<file path="src/rtl/shift_add_multiplier_if.sv">
// Handshake/operand bundle for shift_add_multiplier; r_err exists only when REM_CHECK_EN is defined.
// The requester holds the master modport; the multiplier holds the slave modport.
interface shift_add_multiplier_if #(
    parameter int N = 4
);
    logic           start;
    logic [N-1:0]   q;
    logic [N-1:0]   d;
    logic [N:0]     r;
    logic           busy;
    logic           done;
    logic [2*N:0]   p;
`ifdef REM_CHECK_EN
    logic           r_err;

    modport master (
        output start, q, d, r,
        input  busy, done, p, r_err
    );

    modport slave (
        input  start, q, d, r,
        output busy, done, p, r_err
    );
`else
    modport master (
        output start, q, d, r,
        input  busy, done, p
    );

    modport slave (
        input  start, q, d, r,
        output busy, done, p
    );
`endif
endinterface

</file>
<file path="src/rtl/shift_add_multiplier.sv">
// Sequential unsigned shift-and-add multiplier computing p = q*d + r, one partial product per clock.
// Optional macro REM_CHECK_EN adds the registered remainder range flag r_err = (r >= d).
//
// state | meaning
// IDLE  | waiting for start; operands sampled on the accepting edge
// RUN   | N shift-and-add iterations
// DONE  | one-cycle done pulse, p valid
module shift_add_multiplier #(
    parameter int N = 4
) (
    input  logic                  clk,
    input  logic                  rst,
    shift_add_multiplier_if.slave bus
);
    localparam int PW = 2 * N + 1;
    localparam int CW = $clog2(N + 1);

    typedef enum logic [1:0] {
        IDLE = 2'd0,
        RUN  = 2'd1,
        DONE = 2'd2
    } state_t;

    state_t          state_q;
    state_t          state_d;
    logic [PW-1:0]   acc;
    logic [PW-1:0]   mcand;
    logic [N-1:0]    mplier;
    logic [CW-1:0]   cnt;
    logic [PW-1:0]   p_reg;
    logic [PW-1:0]   acc_sum;
    logic            load;
    logic            last_iter;
    logic            busy;
    logic            done;

    always_ff @(posedge clk) begin
        if (rst) begin
            state_q <= IDLE;
        end else begin
            state_q <= state_d;
        end
    end

    always_comb begin
        state_d   = state_q;
        busy      = 1'b0;
        done      = 1'b0;
        load      = 1'b0;
        last_iter = 1'b0;
        case (state_q)
            IDLE: begin
                if (bus.start) begin
                    load    = 1'b1;
                    state_d = RUN;
                end
            end
            RUN: begin
                busy = 1'b1;
                if (cnt == CW'(N - 1)) begin
                    last_iter = 1'b1;
                    state_d   = DONE;
                end
            end
            DONE: begin
                busy    = 1'b1;
                done    = 1'b1;
                state_d = IDLE;
            end
            default: state_d = IDLE;
        endcase
    end

    // The sum is formed combinationally so the last iteration can feed p directly.
    assign acc_sum = mplier[0] ? (acc + mcand) : acc;

    always_ff @(posedge clk) begin
        if (rst) begin
            acc    <= '0;
            mcand  <= '0;
            mplier <= '0;
            cnt    <= '0;
            p_reg  <= '0;
        end else if (load) begin
            acc    <= {{(PW - N - 1){1'b0}}, bus.r};
            mcand  <= {{(PW - N){1'b0}}, bus.d};
            mplier <= bus.q;
            cnt    <= '0;
        end else if (state_q == RUN) begin
            acc    <= acc_sum;
            mcand  <= mcand << 1;
            mplier <= mplier >> 1;
            cnt    <= cnt + 1'b1;
            if (last_iter) begin
                p_reg <= acc_sum;
            end
        end
    end

`ifdef REM_CHECK_EN
    logic r_err;

    always_ff @(posedge clk) begin
        if (rst) begin
            r_err <= 1'b0;
        end else if (load) begin
            r_err <= (bus.r >= {1'b0, bus.d});
        end
    end

    assign bus.r_err = r_err;
`endif

    assign bus.busy = busy;
    assign bus.done = done;
    assign bus.p    = p_reg;
endmodule

</file>
<file path="src/flat_wrapper.sv">
// flat-port wrapper written by rule: the top's interface ports become plain ports
module shift_add_multiplier_flat 
#(
    parameter int N = 4
)
  (clk, rst, bus_start, bus_q, bus_d, bus_r, bus_busy, bus_done, bus_p);
  shift_add_multiplier_if #(.N(N)) bus_i ();
  input  logic clk;
  input  logic rst;
  input wire logic [$bits(bus_i.start)-1:0] bus_start;
  input wire logic [$bits(bus_i.q)-1:0] bus_q;
  input wire logic [$bits(bus_i.d)-1:0] bus_d;
  input wire logic [$bits(bus_i.r)-1:0] bus_r;
  output wire logic [$bits(bus_i.busy)-1:0] bus_busy;
  output wire logic [$bits(bus_i.done)-1:0] bus_done;
  output wire logic [$bits(bus_i.p)-1:0] bus_p;
  assign bus_i.start = bus_start;
  assign bus_i.q = bus_q;
  assign bus_i.d = bus_d;
  assign bus_i.r = bus_r;
  assign bus_busy = bus_i.busy;
  assign bus_done = bus_i.done;
  assign bus_p = bus_i.p;
  shift_add_multiplier #(.N(N)) u_core (.clk(clk), .rst(rst), .bus(bus_i));
endmodule
</file>
<file path="config.mk">
export PLATFORM = asap7
export DESIGN_NAME = shift_add_multiplier_flat
export DESIGN_NICKNAME = d
export VERILOG_FILES = /design/src/rtl/shift_add_multiplier_if.sv /design/src/rtl/shift_add_multiplier.sv /design/src/flat_wrapper.sv
export SDC_FILE = /design/constraint.sdc
export NUM_CORES = 1
export LEC_CHECK = 0
export BUFFER_PORTS_ARGS = -buffer_cell BUFx2_ASAP7_75t_R
export CAP_MARGIN = 5
export CORE_MARGIN = 1
export CORE_UTILIZATION = 55
export CORNER = WC
export CTS_BUF_LIST = BUFx8_ASAP7_75t_R BUFx16f_ASAP7_75t_R
export CTS_CLUSTER_SIZE = 25
export DETAILED_ROUTE_END_ITERATION = 7
export GPL_TIMING_DRIVEN = 0
export PLACE_DENSITY = 0.82
export REMOVE_ABC_BUFFERS = 1
export SLEW_MARGIN = 20
export SYNTH_ARGS = -nofsm -noshare
export SYNTH_HDL_FRONTEND = slang
export SYNTH_SLANG_ARGS = --single-unit
export TNS_END_PERCENT = 5
</file>
<file path="constraint.sdc">
# times in ps, capacitances in fF
create_clock -name clk -period 850 [get_ports clk]
set_input_delay 42.5 -clock clk [delete_from_list [all_inputs] [get_ports clk]]
set_output_delay 42.5 -clock clk [all_outputs]
set_load 5 [all_outputs]
</file>
==> flow_summary.json <==
{
  "grt_start_max_net_pins": 23,
  "finalWeightedCongestion": 0.5271,
  "hpwl_um": 458.5,
  "rsz_0062_raised_after_global_routing": "no",
  "globalRoute.totalOverflow": 0,
  "num-nets-final": 306,
  "synth.top_cells.by_count": "36 x DFFHQNx1_ASAP7_75t_R, 25 x INVx1_ASAP7_75t_R, 24 x BUFx2_ASAP7_75t_R",
  "layout-drive-gt1-share": 0.4207,
  "critPathArrivalTime_ps": 547,
  "achievable-frequency_ghz": 2.006,
  "die_y_um": 10.07,
  "critical_path_source_type": "flip-flop",
  "number_of_warnings_printed_during_yosys_synthesis": 1,
  "dieWidth_um": 10.07,
  "dieArea_um2": 101.4,
  "htree_levels": 2,
  "timing.reg2reg.worst_path_depth": 5,
  "place_ws_ps": 356.1,
  "cts_buffer_depth": 2,
  "drt_pass1_iterations": 3,
  "static-leakage-power_uw": 0.4642,
  "max_slew_margin": 0.3336,
  "synthMostInstantiatedCell": "DFFHQNx1_ASAP7_75t_R",
  "post_cts_hold_buffer_count": 0,
  "worst_min_delay_path_category": "in2reg",
  "clk_latency_ps": 67,
  "fp-row-count": 29,
  "clock_tree.root_cell": "BUFx8_ASAP7_75t_R",
  "top_cells_by_area_in_the_synthesized_netlist": "DFFHQNx1_ASAP7_75t_R 29%, OA211x2_ASAP7_75t_R 6.8%, AOI211x1_ASAP7_75t_R 5.4%, BUFx2_ASAP7_75t_R 4.9%, NAND2x1_ASAP7_75t_R 4.6%",
  "drt-vias-per-instance": 7.457,
  "slew_viol_final": 0,
  "setup.worst_path.end_class": "flip-flop",
  "synth_cells": 282,
  "number_of_global_route_vias_before_repair": 2296,
  "finalHoldWorstSlack_ps": 11.97,
  "min_path_cells": 3,
  "routed_wirelength_um": 648,
  "number_of_drc_violations_after_detailed_routing": 0,
  "avgRoutedWirePerCell_um": 1.862,
  "power_uw": 95.06,
  "min_period_ps": 498.5,
  "clk_transition_reported_paths_ps": 24,
  "pwr_density_cell_nw_per_um2": 2481,
  "synthToLayoutAreaGrowth_pct": 6.960,
  "synth_flop_cell": "DFFHQNx1_ASAP7_75t_R",
  "synthArstFlopShare": 0,
  "ir_drop_uv": 1022,
  "core-area_um2": 62.58,
  "grtUsageTotal": 0.08086,
  "synth.yosys.seq_area_share": 0.2930,
  "critical_path_required_ps": 899,
  "path_class": "reg2reg",
  "endpoints_failing_hold": 0,
  "clock_tree_from_tritoncts": "built",
  "setup_slack_ps": 351.5,
  "skew_ps": 3.039,
  "timing_worst_slew_pin_value_ps": 213.2,
  "min_period_over_period": 0.5864,
  "buffer_ports.inserted": 26,
  "synth_cell_type_count": 38,
  "floorplan.io_pins": 27,
  "vias": 2595,
  "antenna_cells": 0,
  "setup_viol": 0,
  "grt_first_pass_wirelength_um": 1053,
  "status": "completed",
  "antenna_viol_nets_final": 0,
  "drv.max_cap_violation_count": 0,
  "synthesis.area_um2": 35.82,
  "critical_path_peak_fanout": 17,
  "number_of_setup_buffers_added_after_cts": 0,
  "initial_core_util": 0.5725,
  "cts_repair_resize_count": 0,
  "cts-buffers-inserted": 5,
  "postSynthAreaPerCell_um2": 0.1270,
  "setup_total_negative_slack_ps": 0,
  "postSynthRegisterBits": 36,
  "drtIter0Drc": 70,
  "cell_type_contributing_the_most_total_cell_area_after_synthesis": "DFFHQNx1_ASAP7_75t_R",
  "synth_top_area_frac": 0.2930,
  "cts_sinks": 36,
  "finalCoreUtilization": 0.6123
}
## worst paths after layout
kind / end / slack (ps) / startpoint
setup / recovery: u_core.acc[5]$_SDFFE_PP0P_ / 352 / u_core.mplier[0]$_SDFFE_PP0P_
hold / removal: u_core.acc[0]$_SDFFE_PP0P_ / 12 / bus_r[0]
setup reg to reg: u_core.acc[5]$_SDFFE_PP0P_ / 352 / u_core.mplier[0]$_SDFFE_PP0P_
hold reg to reg: u_core.mplier[1]$_SDFFE_PP0P_ / 85 / u_core.mplier[1]$_SDFFE_PP0P_
## layout make-up
cell class	count	area (um2)
tap	58	1.691
clock buffer	5	0.8748
inverter	27	1.210
sequential	36	10.50
fill	317	24.26
clock inverter	3	0.2187
multi-input combinational	190	21.64
timing repair buffer	29	2.187
## metal layers
| metal | share of wire | wire, um | global-route usage | up-vias |
|---|---|---|---|---|
| M7 | 0 | 0 | 0 | - |
| M6 | 0 | 0 | 0 | 0 |
| M5 | 0.031 | 20 | 0.02156 | 0 |
| M4 | 0.097 | 63 | 0.02230 | 27 |
| M3 | 0.50 | 323 | 0.1607 | 171 |
| M2 | 0.37 | 240 | 0.1870 | 1398 |
| M1 | - | - | - | 999 |
## placed cells by master, fill, tap and decap left out, types with 9 or more instances in the layout
master | netlist | layout
INVx1_ASAP7_75t_R | 25 | 25
OR3x1_ASAP7_75t_R | 16 | 16
DFFHQNx1_ASAP7_75t_R | 36 | 36
AOI211x1_ASAP7_75t_R | 11 | 11
AO21x1_ASAP7_75t_R | 9 | 9
AND2x2_ASAP7_75t_R | 18 | 18
NAND2x1_ASAP7_75t_R | 19 | 19
OA211x2_ASAP7_75t_R | 21 | 21
BUFx2_ASAP7_75t_R | 24 | 26
## stage by stage
step / area [um2] / instances
floorplan: 33.34 / 253
global placement: 36.93 / 337
detailed placement: 37.22 / 340
CTS: 38.32 / 348
global route: 38.32 / 348
finish: 38.32 / 348
## critical path, cell delays in order, from the launching register on
cell                  delay (ps)
DFFHQNx1_ASAP7_75t_R         157
INVx1_ASAP7_75t_R            108
AND3x1_ASAP7_75t_R            82
AND4x2_ASAP7_75t_R            66
OR3x1_ASAP7_75t_R             28
AND3x1_ASAP7_75t_R            35
## power by group
group | total, uW | leakage [uW] | internal [uW] | switching, uW
registers | 45.6 | 0.0951 | 42.1 | 3.46
clock network | 31.5 | 0.0197 | 16.7 | 14.8
logic | 17.9 | 0.349 | 9.00 | 8.59
## cell families after synthesis
| family | Yosys count | share of synthesized area |
|---|---|---|
| flops | 36 | 0.2930 |
| simple gates | 93 | 0.2393 |
| buf+inv | 56 | 0.1030 |
| xor+xnor | 12 | 0.05454 |
| compound gates | 80 | 0.2898 |
| fa+ha+maj | 5 | 0.02035 |
(Power assumes the default switching activity.)
